<file path="src/rtl/instr_issuer_pkg.sv">
`default_nettype none
// ============================================================================
// Module      : instr_pkg
// Description : Shared definitions for the instruction issuer: opcode
//               encodings, instruction field bit positions and the FSM state
//               encoding.
// Revision    : 1.0 - initial release
// ============================================================================
package instr_pkg;

    // Opcodes (instr[15:12])
    localparam logic [3:0] OP_NOP  = 4'b0000;
    localparam logic [3:0] OP_LOAD = 4'b1001;
    localparam logic [3:0] OP_ADD  = 4'b1010;
    localparam logic [3:0] OP_SUB  = 4'b1011;
    localparam logic [3:0] OP_AND  = 4'b1100;
    localparam logic [3:0] OP_OR   = 4'b1101;
    localparam logic [3:0] OP_NOT  = 4'b1110;
    localparam logic [3:0] OP_XOR  = 4'b1111;

    // Instruction field bit positions
    localparam int OP_MSB   = 15;
    localparam int OP_LSB   = 12;
    localparam int TGT_MSB  = 11;
    localparam int TGT_LSB  = 8;
    localparam int SRC0_MSB = 7;
    localparam int SRC0_LSB = 4;
    localparam int SRC1_MSB = 3;
    localparam int SRC1_LSB = 0;
    localparam int IMM_MSB  = 7;
    localparam int IMM_LSB  = 0;

    // Whole-word NOP driven whenever nothing is being issued
    localparam logic [15:0] INSTR_NOP = 16'h0000;

    // FSM state encoding
    typedef logic [1:0] state_t;
    localparam state_t ST_IDLE  = 2'd0;
    localparam state_t ST_ISSUE = 2'd1;
    localparam state_t ST_WAIT  = 2'd2;
    localparam state_t ST_DONE  = 2'd3;

endpackage
`default_nettype wire

</file>
<file path="src/rtl/instr_issuer_if.sv">
`default_nettype none
// ============================================================================
// Module      : instr_issuer_if
// Description : Bus bundle between the instruction issuer and its environment.
//               slave  : view taken by instr_issuer
//               master : view taken by the program loader / compute unit side
// Signals     : load_valid/load_ready/load_data - program-word write handshake
//               start/busy/done                 - run control and status
//               instr_out                       - instruction to compute unit
//               result_in                       - result byte from compute unit
//               result_data/result_valid        - captured result + pulse
//               checksum                        - XOR of captured results
// Revision    : 1.0 - initial release
// ============================================================================
interface instr_issuer_if;
    logic        load_valid;
    logic        load_ready;
    logic [15:0] load_data;
    logic        start;
    logic        busy;
    logic        done;
    logic [15:0] instr_out;
    logic [7:0]  result_in;
    logic [7:0]  result_data;
    logic        result_valid;
    logic [7:0]  checksum;

    modport slave (
        input  load_valid, load_data, start, result_in,
        output load_ready, busy, done, instr_out, result_data, result_valid, checksum
    );

    modport master (
        output load_valid, load_data, start, result_in,
        input  load_ready, busy, done, instr_out, result_data, result_valid, checksum
    );
endinterface
`default_nettype wire

</file>
<file path="src/rtl/instr_issuer_buffer.sv">
`default_nettype none
// ============================================================================
// Module      : issue_buffer
// Description : Program memory, DEPTH x WIDTH, one synchronous write port and
//               one asynchronous read port. Contents are not reset.
// Ports       : clk   - clock
//               we    - write enable
//               waddr - write address
//               wdata - write data
//               raddr - read address
//               rdata - read data (combinational)
// Revision    : 1.0 - initial release
// ============================================================================
module issue_buffer #(
    parameter int DEPTH = 8,
    parameter int WIDTH = 16
) (
    input  wire logic                     clk,
    input  wire logic                     we,
    input  wire logic [$clog2(DEPTH)-1:0] waddr,
    input  wire logic [WIDTH-1:0]         wdata,
    input  wire logic [$clog2(DEPTH)-1:0] raddr,
    output logic      [WIDTH-1:0]         rdata
);

    logic [WIDTH-1:0] r_mem [DEPTH];

    always_ff @(posedge clk) begin
        if (we) begin
            r_mem[waddr] <= wdata;
        end
    end

    assign rdata = r_mem[raddr];

endmodule
`default_nettype wire

</file>
<file path="src/rtl/instr_issuer.sv">
`default_nettype none
// ============================================================================
// Module      : instr_issuer
// Description : Loads a small program into issue_buffer, then on start issues
//               each word for exactly one cycle, waits RESULT_LAT cycles for
//               the compute unit's result, captures it and moves on. NOP is
//               driven on instr_out in every state except ISSUE.
// Ports       : clk   - clock, rising edge
//               rst_n - asynchronous active-low reset
//               ena   - global enable; low freezes all state
//               bus   - instr_issuer_if.slave (load, run control, results)
// Config      : INSTR_ISSUER_CHECKSUM_EN - when defined, checksum accumulates
//               the XOR of every captured result; otherwise tied to 0.
// Revision    : 1.0 - initial release
// ============================================================================
module instr_issuer
    import instr_pkg::*;
#(
    parameter int DEPTH      = 8,
    parameter int RESULT_LAT = 2
) (
    input  wire logic       clk,
    input  wire logic       rst_n,
    input  wire logic       ena,
    instr_issuer_if.slave   bus
);

    localparam int AW = $clog2(DEPTH);
    localparam int CW = AW + 1;
    localparam int WW = (RESULT_LAT > 1) ? $clog2(RESULT_LAT) : 1;

    localparam logic [CW-1:0] c_depth     = CW'(DEPTH);
    localparam logic [WW-1:0] c_wait_init = WW'(RESULT_LAT - 1);

    state_t          r_state;
    logic [CW-1:0]   r_pc;
    logic [CW-1:0]   r_count;
    logic [WW-1:0]   r_wait;
    logic [7:0]      r_result_data;
    logic            r_result_valid;

    logic            w_load_fire;
    logic            w_start_fire;
    logic            w_capture;
    logic [15:0]     w_rdata;

    // A load accepted in the same cycle as start takes priority; start is dropped.
    assign w_load_fire  = (r_state == ST_IDLE) && bus.load_valid && (r_count < c_depth);
    assign w_start_fire = (r_state == ST_IDLE) && bus.start && !w_load_fire;
    assign w_capture    = (r_state == ST_WAIT) && (r_wait == '0);

    issue_buffer #(
        .DEPTH (DEPTH),
        .WIDTH (16)
    ) u_buf (
        .clk   (clk),
        .we    (ena && w_load_fire),
        .waddr (r_count[AW-1:0]),
        .wdata (bus.load_data),
        .raddr (r_pc[AW-1:0]),
        .rdata (w_rdata)
    );

    always_ff @(posedge clk or negedge rst_n) begin
        if (!rst_n) begin
            r_state        <= ST_IDLE;
            r_pc           <= '0;
            r_count        <= '0;
            r_wait         <= '0;
            r_result_data  <= 8'h00;
            r_result_valid <= 1'b0;
        end else if (ena) begin
            r_result_valid <= 1'b0;
            case (r_state)
                ST_IDLE: begin
                    if (w_load_fire) begin
                        r_count <= r_count + CW'(1);
                    end else if (w_start_fire) begin
                        r_pc    <= '0;
                        r_state <= (r_count == '0) ? ST_DONE : ST_ISSUE;
                    end
                end
                ST_ISSUE: begin
                    r_wait  <= c_wait_init;
                    r_state <= ST_WAIT;
                end
                ST_WAIT: begin
                    if (w_capture) begin
                        r_result_data  <= bus.result_in;
                        r_result_valid <= 1'b1;
                        r_pc           <= r_pc + CW'(1);
                        r_state        <= (r_pc == r_count - CW'(1)) ? ST_DONE : ST_ISSUE;
                    end else begin
                        r_wait <= r_wait - WW'(1);
                    end
                end
                ST_DONE: begin
                    r_state <= ST_IDLE;
                end
                default: begin
                    r_state <= ST_IDLE;
                end
            endcase
        end
    end

`ifdef INSTR_ISSUER_CHECKSUM_EN
    logic [7:0] r_checksum;

    always_ff @(posedge clk or negedge rst_n) begin
        if (!rst_n) begin
            r_checksum <= 8'h00;
        end else if (ena) begin
            if (w_start_fire) begin
                r_checksum <= 8'h00;
            end else if (w_capture) begin
                r_checksum <= r_checksum ^ bus.result_in;
            end
        end
    end

    assign bus.checksum = r_checksum;
`else
    assign bus.checksum = 8'h00;
`endif

    // Outputs decode straight from state so reset takes effect immediately.
    assign bus.instr_out    = (r_state == ST_ISSUE) ? w_rdata : INSTR_NOP;
    assign bus.busy         = (r_state == ST_ISSUE) || (r_state == ST_WAIT);
    assign bus.done         = (r_state == ST_DONE);
    assign bus.load_ready   = (r_state == ST_IDLE) && (r_count < c_depth);
    assign bus.result_data  = r_result_data;
    assign bus.result_valid = r_result_valid;

endmodule
`default_nettype wire
</file>
<file path="src/flat_wrapper.sv">
// flat-port wrapper written by rule: the top's interface ports become plain ports
module instr_issuer_flat import instr_pkg::*;
#(
    parameter int DEPTH      = 8,
    parameter int RESULT_LAT = 2
)
  (clk, rst_n, ena, bus_load_valid, bus_load_data, bus_start, bus_result_in, bus_load_ready, bus_busy, bus_done, bus_instr_out, bus_result_data, bus_result_valid, bus_checksum);
  instr_issuer_if bus_i ();
  input  wire logic clk;
  input  wire logic rst_n;
  input  wire logic ena;
  input wire logic [$bits(bus_i.load_valid)-1:0] bus_load_valid;
  input wire logic [$bits(bus_i.load_data)-1:0] bus_load_data;
  input wire logic [$bits(bus_i.start)-1:0] bus_start;
  input wire logic [$bits(bus_i.result_in)-1:0] bus_result_in;
  output wire logic [$bits(bus_i.load_ready)-1:0] bus_load_ready;
  output wire logic [$bits(bus_i.busy)-1:0] bus_busy;
  output wire logic [$bits(bus_i.done)-1:0] bus_done;
  output wire logic [$bits(bus_i.instr_out)-1:0] bus_instr_out;
  output wire logic [$bits(bus_i.result_data)-1:0] bus_result_data;
  output wire logic [$bits(bus_i.result_valid)-1:0] bus_result_valid;
  output wire logic [$bits(bus_i.checksum)-1:0] bus_checksum;
  assign bus_i.load_valid = bus_load_valid;
  assign bus_i.load_data = bus_load_data;
  assign bus_i.start = bus_start;
  assign bus_i.result_in = bus_result_in;
  assign bus_load_ready = bus_i.load_ready;
  assign bus_busy = bus_i.busy;
  assign bus_done = bus_i.done;
  assign bus_instr_out = bus_i.instr_out;
  assign bus_result_data = bus_i.result_data;
  assign bus_result_valid = bus_i.result_valid;
  assign bus_checksum = bus_i.checksum;
  instr_issuer #(.DEPTH(DEPTH), .RESULT_LAT(RESULT_LAT)) u_core (.clk(clk), .rst_n(rst_n), .ena(ena), .bus(bus_i));
endmodule
</file>
<file path="config.mk">
export PLATFORM = ihp-sg13g2
export DESIGN_NAME = instr_issuer_flat
export DESIGN_NICKNAME = d
export VERILOG_FILES = /design/src/rtl/instr_issuer_pkg.sv /design/src/rtl/instr_issuer_if.sv /design/src/rtl/instr_issuer_buffer.sv /design/src/rtl/instr_issuer.sv /design/src/flat_wrapper.sv
export SDC_FILE = /design/constraint.sdc
export NUM_CORES = 1
export LEC_CHECK = 0
export ABC_AREA = 1
export BUFFER_PORTS_ARGS = -buffer_cell sg13g2_buf_2
export CORE_UTILIZATION = 52
export CTS_CLUSTER_SIZE = 6
export DETAILED_ROUTE_END_ITERATION = 16
export GPL_TIMING_DRIVEN = 0
export PLACE_DENSITY = 0.79
export SKIP_LAST_GASP = 1
export SYNTH_ARGS = -nofsm -noshare
export SYNTH_HDL_FRONTEND = slang
export SYNTH_HIERARCHICAL = 1
export SYNTH_SLANG_ARGS = --single-unit
</file>
<file path="constraint.sdc">
create_clock -name clk -period 1.32 [get_ports clk]
set_input_delay 0.066 -clock clk [delete_from_list [all_inputs] [get_ports clk]]
set_output_delay 0.066 -clock clk [all_outputs]
set_load 0.005 [all_outputs]
</file>
==> flow_summary.ini, run 1 <==
[cts]
path_clk_slew_ns = 0.03
worstSkewPairLatency_ns = 0.37
cts_tree = done
cts_made_buffers = 49
ctsHtreeMaxLevel = 5
clockBufferDepth = 3
cts_root_buffer = buf_8
cts_sinks = 148

[timing]
relSlewSlack_pct = 88.8
rsz0062_at_grt = true
fin_skew_ns = 0.00615
hold_slack_ns = 0.0253
max_freq_ghz = 0.657
tightest_slew_ns = 0.281
setup-violations-final = 128
worst_slack_ns = -0.203
min_period_ns = 1.52
hold_violations = 0
tns_ns = -6.97
timing.final.crit_share_pct = 115
drv_fanout = 1
slew_viol_final = 0

[status]
violations = fanout limit, setup timing
status = complete, but fails checks

[critical_path]
critical-path-top-delay-family = buffers and inverters
cp_slowest_cell = dfrbpq_2
cp_num_buf_inv = 5
start_kind = flip-flop
cp.depth = 11
crit_fanout = 8
crit_type = flip-flop to output pin
rr_worst_depth = 11
path_cells = buf_8 > buf_8 > buf_4 > buf_2 > a21oi_1 > nand2_1 > nand2_1 > nand2_1 > nand2_2 > nor2b_2 > buf_2
crit_arrival_ns = 1.46
crit_required_ns = 1.25
crit_top_cell = nand2_1
cpPeakStageDelay_ns = 0.19
end_kind = output pin

[synth]
netlist_instances = 990
synth_area_sq_um = 14200
ys_ff_latch = 148
synthTopCellsByArea = dfrbpq_1 (51%), nand2_1 (17%), o21ai_1 (7.5%)
yosysWarnings = 5
synth.top_cell.area_share_pct = 51.1
synth_top_cell_by_area = dfrbpq_1
synth_area_per_cell_sq_um = 14.3
ys_types = 23
ys_seq_area_share_pct = 51.1

[global_routing]
grt_pass1_wl_mm = 47.1
overflow = 0
grt_pass1_vias = 6973
grt_max_degree = 17
grt_usage_pct = 10.2
antenna_found_initial = 0

[power_and_ir_drop]
leakagePower_nw = 628
vdd_drop_max_v = 0.0129
power.density_nw_per_um2 = 776

[place]
post-place-cells = 1234
place.gp.congestion = 0.522
hpwl_mm = 21.8
port_buffers = 56

[finish]
multi_input_area_sq_um = 5650
final_cells = 1344
antennaDiodeCount = 0
regArea_sq_um = 7250
area_growth_syn_to_layout_pct = 36.2
final_cell_mix = nand2_1 (283), dfrbpq_1 (146), tiehi (128)
layout_commonest_cell = nand2_1
layout.nets = 1363
drive_above_1_share_pct = 22.2
fill_cells = 1176

[drt]
avgViaCountPerCell = 5.41
routed_wl_mm = 31.5
postRouteAntennaNets = 0
firstDrtPassIters = 4
wl_per_cell_um = 23.4
drt_iter0_drc = 406
vias = 7271
drc = 0

[min_path]
min_path_type = input pin to flip-flop
min_path_cells = 3

[die]
start_util_pct = 53.0
die-area_sq_um = 40100
top_level_ports = 65
design.core.area_sq_um = 26800
die_h_um = 200
taps = 0
die_w_um = 200
rows = 43

[run]
max_cap_violations = 0
-- sequential cells by signal, summed over array words and instances, names as in the netlist --
name	cells
u_core/bus.result_valid	1
u_core/r_pc	4
u_core/bus.result_data	8
u_core/u_buf/r_mem	128
u_core/r_count	4
u_core/r_state	2
u_core/r_wait	1
-- worst reg2reg max path: cells and delay by family (launching register included) --
kind,cells,stage delay (ns)
DFF,1,0.18
and+or+nand+nor,5,0.56
buffers and inverters,5,0.46
AOI/OAI and AO/OA,1,0.10
-- layer usage --
| layer | track usage (%) | wire, um | vias up |
|---|---|---|---|
| Metal1 | - | - | 3742 |
| Metal2 | 27.6 | 17100 | 3243 |
| Metal3 | 14.5 | 12600 | 284 |
| Metal4 | 0.332 | 1750 | 2 |
| Metal5 | 0 | 24 | - |
-- through the flow --
stage	instance area [sq um]	utilization, %	total power, mW	setup slack [ns]
after floorplan	15200	-	8.11	0.158
final	19300	72.2	15.0	-0.203
after global placement	15700	58.5	8.77	-0.00664
after detailed placement	16100	60.0	8.94	-0.496
after CTS	18500	69.2	14.7	-0.226
after global routing	19300	72.2	15.5	-0.366
-- repair_timing --
item | 4_1_cts | 5_1_grt
setup buffers | 15 | 25
pin swaps | 19 | 12
endpoints found under the setup margin | 139 | 149
resized for setup | 127 | 90
cloned | 0 | 0
hold buffers | 10 | 1
endpoints found under the hold margin | 11 | 1
-- cell type report --
type | instances | share of cell area (%)
flip-flops and latches | 148 | 37.6
multi-input cells | 664 | 29.3
repair buffers | 161 | 11.1
clock buffers | 49 | 7.79
plain buffers | 58 | 5.47
tie cells | 136 | 5.11
inverters | 116 | 3.44
clock inverters | 12 | 0.338
-- synth_stat cells --
library cell / n
nand2_1: 328
dfrbpq_1: 148
o21ai_1: 118
inv_1: 110
nand3_1: 48
nor2_1: 41
a21oi_1: 38
nand2b_1: 34
nor2b_1: 32
buf_4: 27
buf_8: 12
buf_1: 11
buf_2: 10
nand2_2: 10
xnor2_1: 5
inv_2: 4
nor2_2: 4
nor2b_2: 3
inv_4: 2
nor3_1: 2
nor3_2: 1
tiehi: 1
tielo: 1
-- power breakdown --
group          switching [mW]  internal [mW]
logic                    1.73           1.57
clock network            1.62           3.62
registers              0.0976           6.36
total                    3.44           11.5
-- cells by family (layout without fill, tap and decap cells) --
kind of cell           count (synthesis)  in the layout  share of synthesized area, %
AND/OR/NAND/NOR                      503            503                          27.8
XOR/XNOR                               5              5                         0.512
AO/OA/AOI/OAI                        156            156                          9.98
buffers and inverters                176            396                          10.5
other                                  2            136                         0.102
flip-flops                           148            148                          51.1
-- final timing paths --
path / start / slack [ns] / end
worst max-delay path: u_core/r_pc[0] / -0.20 / bus_instr_out[3]
worst min-delay path: bus_load_data[14] / 0.03 / u_core/u_buf/r_mem[7][14]
worst max register to register: u_core/r_state[1] / -0.11 / u_core/u_buf/r_mem[0][14]
worst min register to register: u_core/u_buf/r_mem[4][5] / 0.29 / u_core/u_buf/r_mem[4][5]
max in group asynchronous: rst_n / 0.93 / u_core/r_count[0]
min in group asynchronous: rst_n / 0.08 / u_core/r_pc[1]
(Power assumes the default switching activity.)
==> run 2: changes to the inputs <==
Settings changed: ABC_AREA 1 to not set.
==> run 2 against run 1 <==
The flow still finishes with violations (fanout limit, setup timing). Non-clock buffer count shrank 56. Area after synthesis shrank 9.0%. Worst hold slack lost 0.012 ns. Wire length shrank 24%. Register-to-register slack gained 0.11 ns. Combinational power grew 59%. Die area shrank 7.4%. Clock power is essentially flat. First-iteration DRC count shrank 55%. Final area shrank 11%. Via count shrank 38%.
==> flow_summary.ini, run 2 <==
[status]
status = complete, but fails checks
violations = fanout limit, setup timing

[synth]
ys_seq_area_share_pct = 56.2
synthTopCellsByCount = dfrbpq_1 (148), mux2_1 (137), mux4_1 (32)
yosysMostFrequentCell = dfrbpq_1
synthTopCellsByArea = dfrbpq_1 (56%), mux2_1 (19%), mux4_1 (9.4%)
synth_area_per_cell_sq_um = 27.0
netlist_instances = 479
synth.top_cell.area_share_pct = 56.2
yosys_most_used_dff = dfrbpq_1
yosysWarnings = 5
ys_types = 34
ys_ff_latch = 148
synth_top_cell_by_area = dfrbpq_1
synth_area_sq_um = 12900

[drt]
vias = 4513
postRouteAntennaNets = 0
wl_metal3_mm = 10.4
avgViaCountPerCell = 5.76
drt_iter0_drc = 182
drc = 0
firstDrtPassIters = 7
routed_wl_mm = 24.1
wl_per_cell_um = 30.7
metal2_length_mm = 13.3
metal4_length_um = 376

[global_routing]
use_metal3_pct = 13.9
grt_max_degree = 17
top_usage_layer = Metal2
use_metal4_pct = 0
antenna_found_initial = 0
overflow = 0
grt_usage_pct = 8.80
grt_pass1_vias = 4872
grt_pass1_wl_mm = 36.5
grtUsagemetal2_pct = 22.2

[timing]
rsz0062_at_grt = true
hold_slack_ns = 0.0135
min_period_ns = 1.41
slew_viol_final = 0
max_freq_ghz = 0.711
timing.final.crit_share_pct = 107
relSlewSlack_pct = 89.5
drv_fanout = 1
tightest_slew_ns = 0.262
hold_violations = 0
worst_slack_ns = -0.0864
fin_skew_ns = 0.0105
setup-violations-final = 17

[finish]
layout.nets = 803
layout_commonest_cell = dfrbpq_1
final_cells = 784
top_register = u_core/u_buf/r_mem
area_growth_syn_to_layout_pct = 33.4
drive_above_1_share_pct = 23.0
largest_reg_flops = 128
antennaDiodeCount = 0
final_cell_area_sq_um = 17200
final_cell_mix = dfrbpq_1 (146), mux2_1 (137), tiehi (128)

[die]
design.core.area_sq_um = 24300
top_level_ports = 65
rows = 41
start_util_pct = 53.1
taps = 0
die_w_um = 193
die-area_sq_um = 37100
die_h_um = 193

[critical_path]
path_cells = buf_8 > buf_16 > buf_16 > mux4_1 > mux2_1 > and2_1 > buf_2
crit_arrival_ns = 1.34
reg2reg_from = u_core/r_state[1]
reg2reg_slack_ns = 0
cp.depth = 7
cp_num_buf_inv = 4
rr_worst_depth = 8
crit_required_ns = 1.25
start_kind = flip-flop
crit_fanout = 8
critical_path.reg2reg.endpoint = u_core/u_buf/r_mem[1][4]
crit_type = flip-flop to output pin
cp_slowest_cell = mux4_1
critical-path-top-delay-family = multiplexers
end_kind = output pin
crit_top_cell = buf_16
cpPeakStageDelay_ns = 0.24

[min_path]
worstHoldEndpoint = u_core/u_buf/r_mem[1][9]
min_path_cells = 2
min_path_type = input pin to flip-flop
min_from = bus_load_data[9]

[place]
port_buffers = 40
place.gp.congestion = 0.479
hpwl_mm = 15.8
post-place-cells = 676
post_dp_cell_area_sq_um = 14400

[power_and_ir_drop]
vdd_drop_max_v = 0.00719
total_power_mw = 19.7
leakagePower_nw = 619
power.density_nw_per_um2 = 1150

[cts]
cts_root_buffer = buf_8
cts_made_buffers = 49
worstSkewPairLatency_ns = 0.37
clockBufferDepth = 3
ctsHtreeMaxLevel = 5
cts_tree = done
cts_sinks = 148
path_clk_slew_ns = 0.03

[run]
max_cap_violations = 0
run 2: cell types whose count changed after synthesis, moves of 30 or more:
cell,before,now
nor2b_1,32,2
mux4_1,0,32
o21ai_1,118,7
a21oi_1,38,2
nand2_1,328,7
nand2b_1,34,4
nand3_1,48,1
nor2_1,41,11
mux2_1,0,137
inv_1,110,4
run 2: worst max path at each step:
stage	start	end	slack, ns
floorplan	u_core/r_state[1]	u_core/u_buf/r_mem[6][10]	0.19
global placement	u_core/r_state[1]	u_core/u_buf/r_mem[5][9]	0.05
detailed placement	u_core/r_state[1]	u_core/u_buf/r_mem[3][12]	-0.45
CTS	u_core/r_pc[2]	bus_instr_out[10]	-0.09
global route	u_core/r_pc[2]	bus_instr_out[13]	-0.19
finish	u_core/r_pc[2]	bus_instr_out[2]	-0.09
run 2: cell families (layout without fill, tap and decap cells):
kind of cell	after synthesis	count (layout)	synth area share (%)
AND/OR/NAND/NOR	65	65	4.69
flip-flops	148	148	56.2
XOR/XNOR	8	8	0.900
multiplexers	185	185	31.2
other	2	136	0.112
buffers and inverters	57	228	5.85
AO/OA/AOI/OAI	14	14	1.11
run 2: area by class of cell:
| type | instances | area [sq um] |
|---|---|---|
| flip-flops and latches | 148 | 7250 |
| fillers | 943 | 7110 |
| plain buffers | 52 | 871 |
| inverters | 4 | 23.6 |
| repair buffers | 111 | 1610 |
| clock buffers | 49 | 1500 |
| multi-input cells | 272 | 4910 |
| clock inverters | 12 | 65.3 |
| tie cells | 136 | 987 |
run 2: metal layers:
metal / up-vias / part of all wire [%]
Metal5: - / 0
Metal4: 0 / 1.6
Metal3: 68 / 43
Metal2: 2109 / 55
Metal1: 2336 / -
run 2: what timing repair did:
| item | 4_1_cts | 5_1_grt |
|---|---|---|
| endpoints found under the hold margin | 103 | 0 |
| setup buffers | 15 | 8 |
| resized for setup | 86 | 4 |
| pin swaps | 6 | 3 |
| setup endpoints to repair | 137 | 78 |
| hold buffers | 25 | 0 |
run 2: power by group:
group          switching [mW]  internal, mW
combinational            1.78          3.45
sequential              0.714          8.58
clock                    1.60          3.62
run 2: stage by stage:
step | worst slack, ns | TNS (ns) | util [%]
global route | -0.187 | -4.74 | 70.8
finish | -0.0864 | -0.930 | 70.8
floorplan | 0.187 | 0 | -
CTS | -0.0864 | -1.18 | 70.4
detailed placement | -0.453 | -30.11 | 59.2
global placement | 0.0483 | 0 | 58.6
==> run 3: changes to the inputs <==
Settings changed: CORE_MARGIN set to 25, CORE_UTILIZATION 52 to 32, PLACE_DENSITY 0.79 to 0.55.
==> run 3 against run 2 <==
The run still ends with fanout limit, setup timing unresolved. Via count is 3.1% lower. Sequential cell count is the same. Clock skew shrank 0.00097 ns. Critical endpoint is now bus_instr_out[11]. Maximum frequency fell by 1.7%. Clock-buffer cell count stayed put. Critical path type unchanged. Worst setup slack lost 0.025 ns. Final cell count increased by 1.1%. Final area rose by 0.72%. Total power decreased by 2.1%.
==> flow_summary.ini, run 3 (synthesis results as in run 2) <==
[timing]
relSlewSlack_pct = 90.8
drv_fanout = 1
setup-violations-final = 16
hold_violations = 0
slew_viol_final = 0
max_freq_ghz = 0.699
tightest_slew_ns = 0.230
min_period_ns = 1.43
timing.final.crit_share_pct = 108
fin_skew_ns = 0.00955
worst_slack_ns = -0.111
rsz0062_at_grt = true
hold_slack_ns = 0.0138

[global_routing]
grt_pass1_wl_mm = 37.6
antenna_found_initial = 0
overflow = 0
grt_max_degree = 17
grt_usage_pct = 5.45
grt_pass1_vias = 4932

[drt]
vias = 4375
drc = 0
routed_wl_mm = 25.4
avgViaCountPerCell = 5.52
firstDrtPassIters = 4
drt_iter0_drc = 175
postRouteAntennaNets = 0
wl_per_cell_um = 32.0

[critical_path]
crit_required_ns = 1.25
crit_end = bus_instr_out[11]
crit_top_cell = buf_8
crit_type = flip-flop to output pin
end_kind = output pin
cp-startpoint = u_core/r_pc[2]
reg2reg_slack_ns = 0.05
cp_slowest_cell = mux4_1
start_kind = flip-flop
path_cells = buf_8 > buf_8 > buf_16 > mux4_1 > mux2_1 > and2_2 > buf_8
reg2reg_from = u_core/r_state[1]
crit_fanout = 8
cpPeakStageDelay_ns = 0.22
critical_path.reg2reg.endpoint = u_core/u_buf/r_mem[6][1]
rr_worst_depth = 8
crit_arrival_ns = 1.37

[die]
top_level_ports = 65
die-area_sq_um = 62900
die_w_um = 251
rows = 52
taps = 0
die_h_um = 251
design.core.area_sq_um = 39300
start_util_pct = 32.8

[cts]
cts_root_buffer = buf_8
path_clk_slew_ns = 0.03
cts_tree = done
cts_sinks = 148
ctsHtreeMaxLevel = 5
cts_made_buffers = 49
clockBufferDepth = 3
worstSkewPairLatency_ns = 0.37

[power_and_ir_drop]
vdd_drop_max_v = 0.0192
power.density_nw_per_um2 = 1110
leakagePower_nw = 1530

[finish]
finish.utilization_pct = 44.1
drive_above_1_share_pct = 22.8
final_cells = 793
area_growth_syn_to_layout_pct = 34.3
final_cell_mix = dfrbpq_1 (143), mux2_1 (137), tiehi (128)
layout_commonest_cell = dfrbpq_1
final_cell_area_sq_um = 17300
largest_reg_flops = 128
top_register = u_core/u_buf/r_mem
antennaDiodeCount = 0
layout.nets = 812

[min_path]
min_from = bus_load_data[14]
min_path_type = input pin to flip-flop

[place]
post-place-cells = 676
place.gp.congestion = 0.533
hpwl_mm = 17.8
dpl_worst_slack_ns = -0.484
post_dp_cell_area_sq_um = 14400
port_buffers = 40

[run]
max_cap_violations = 0

[status]
status = complete, but fails checks
violations = fanout limit, setup timing
run 3: final cells by class:
cell class,count,area (sq um)
inverter,4,23.6
clock buffer,49,1500
fill,2243,22000
buffer,52,887
timing repair buffer,120,1710
sequential,148,7260
tie,136,987
clock inverter,12,65.3
multi-input combinational,272,4910
run 3: worst min-delay path by stage:
| stage | endpoint | slack, ns | depth (start not counted) |
|---|---|---|---|
| final | u_core/u_buf/r_mem[4][14] | 0.01 | 2 |
| after CTS | u_core/u_buf/r_mem[4][14] | 0.0004 | 2 |
| after floorplan | u_core/bus.result_data[0] | 0.16 | 0 |
| after global placement | u_core/bus.result_data[6] | 0.26 | 2 |
| after detailed placement | u_core/r_state[0] | 0.26 | 1 |
| after global routing | u_core/u_buf/r_mem[4][14] | 0.006 | 2 |
run 3: routing by layer:
metal	vias to the layer above	GRT usage [%]	wire, um
Metal4	0	0	186
Metal2	1982	13.1	13500
Metal1	2358	-	-
Metal5	-	0	0
Metal3	35	9.11	11700
run 3: where the power goes:
group	switching [mW]	internal, mW
sequential	0.665	8.54
clock	1.58	3.62
combinational	1.70	3.22
total	3.94	15.4
run 3: critical path: cells and delay by family (launching register included):
| kind | cells | cell delay (ns) |
|---|---|---|
| DFF | 1 | 0.20 |
| buffers and inverters | 4 | 0.35 |
| and+or+nand+nor | 1 | 0.11 |
| muxes | 2 | 0.34 |
run 3: metrics by stage:
stage | total power [mW] | setup TNS, ns
global route | 20.1 | -2.78
global placement | 13.3 | 0
detailed placement | 13.6 | -33.17
finish | 19.3 | -1.17
floorplan | 12.2 | 0
CTS | 19.4 | -1.86
run 3: timing repair:
action / in CTS / in global routing
endpoints found under the setup margin: 136 / 67
setup buffers: 14 / 18
hold buffers: 26 / 0
pin swaps: 3 / 5
resized for setup: 89 / 8
gates cloned: 0 / 0
endpoints found under the hold margin: 101 / 0
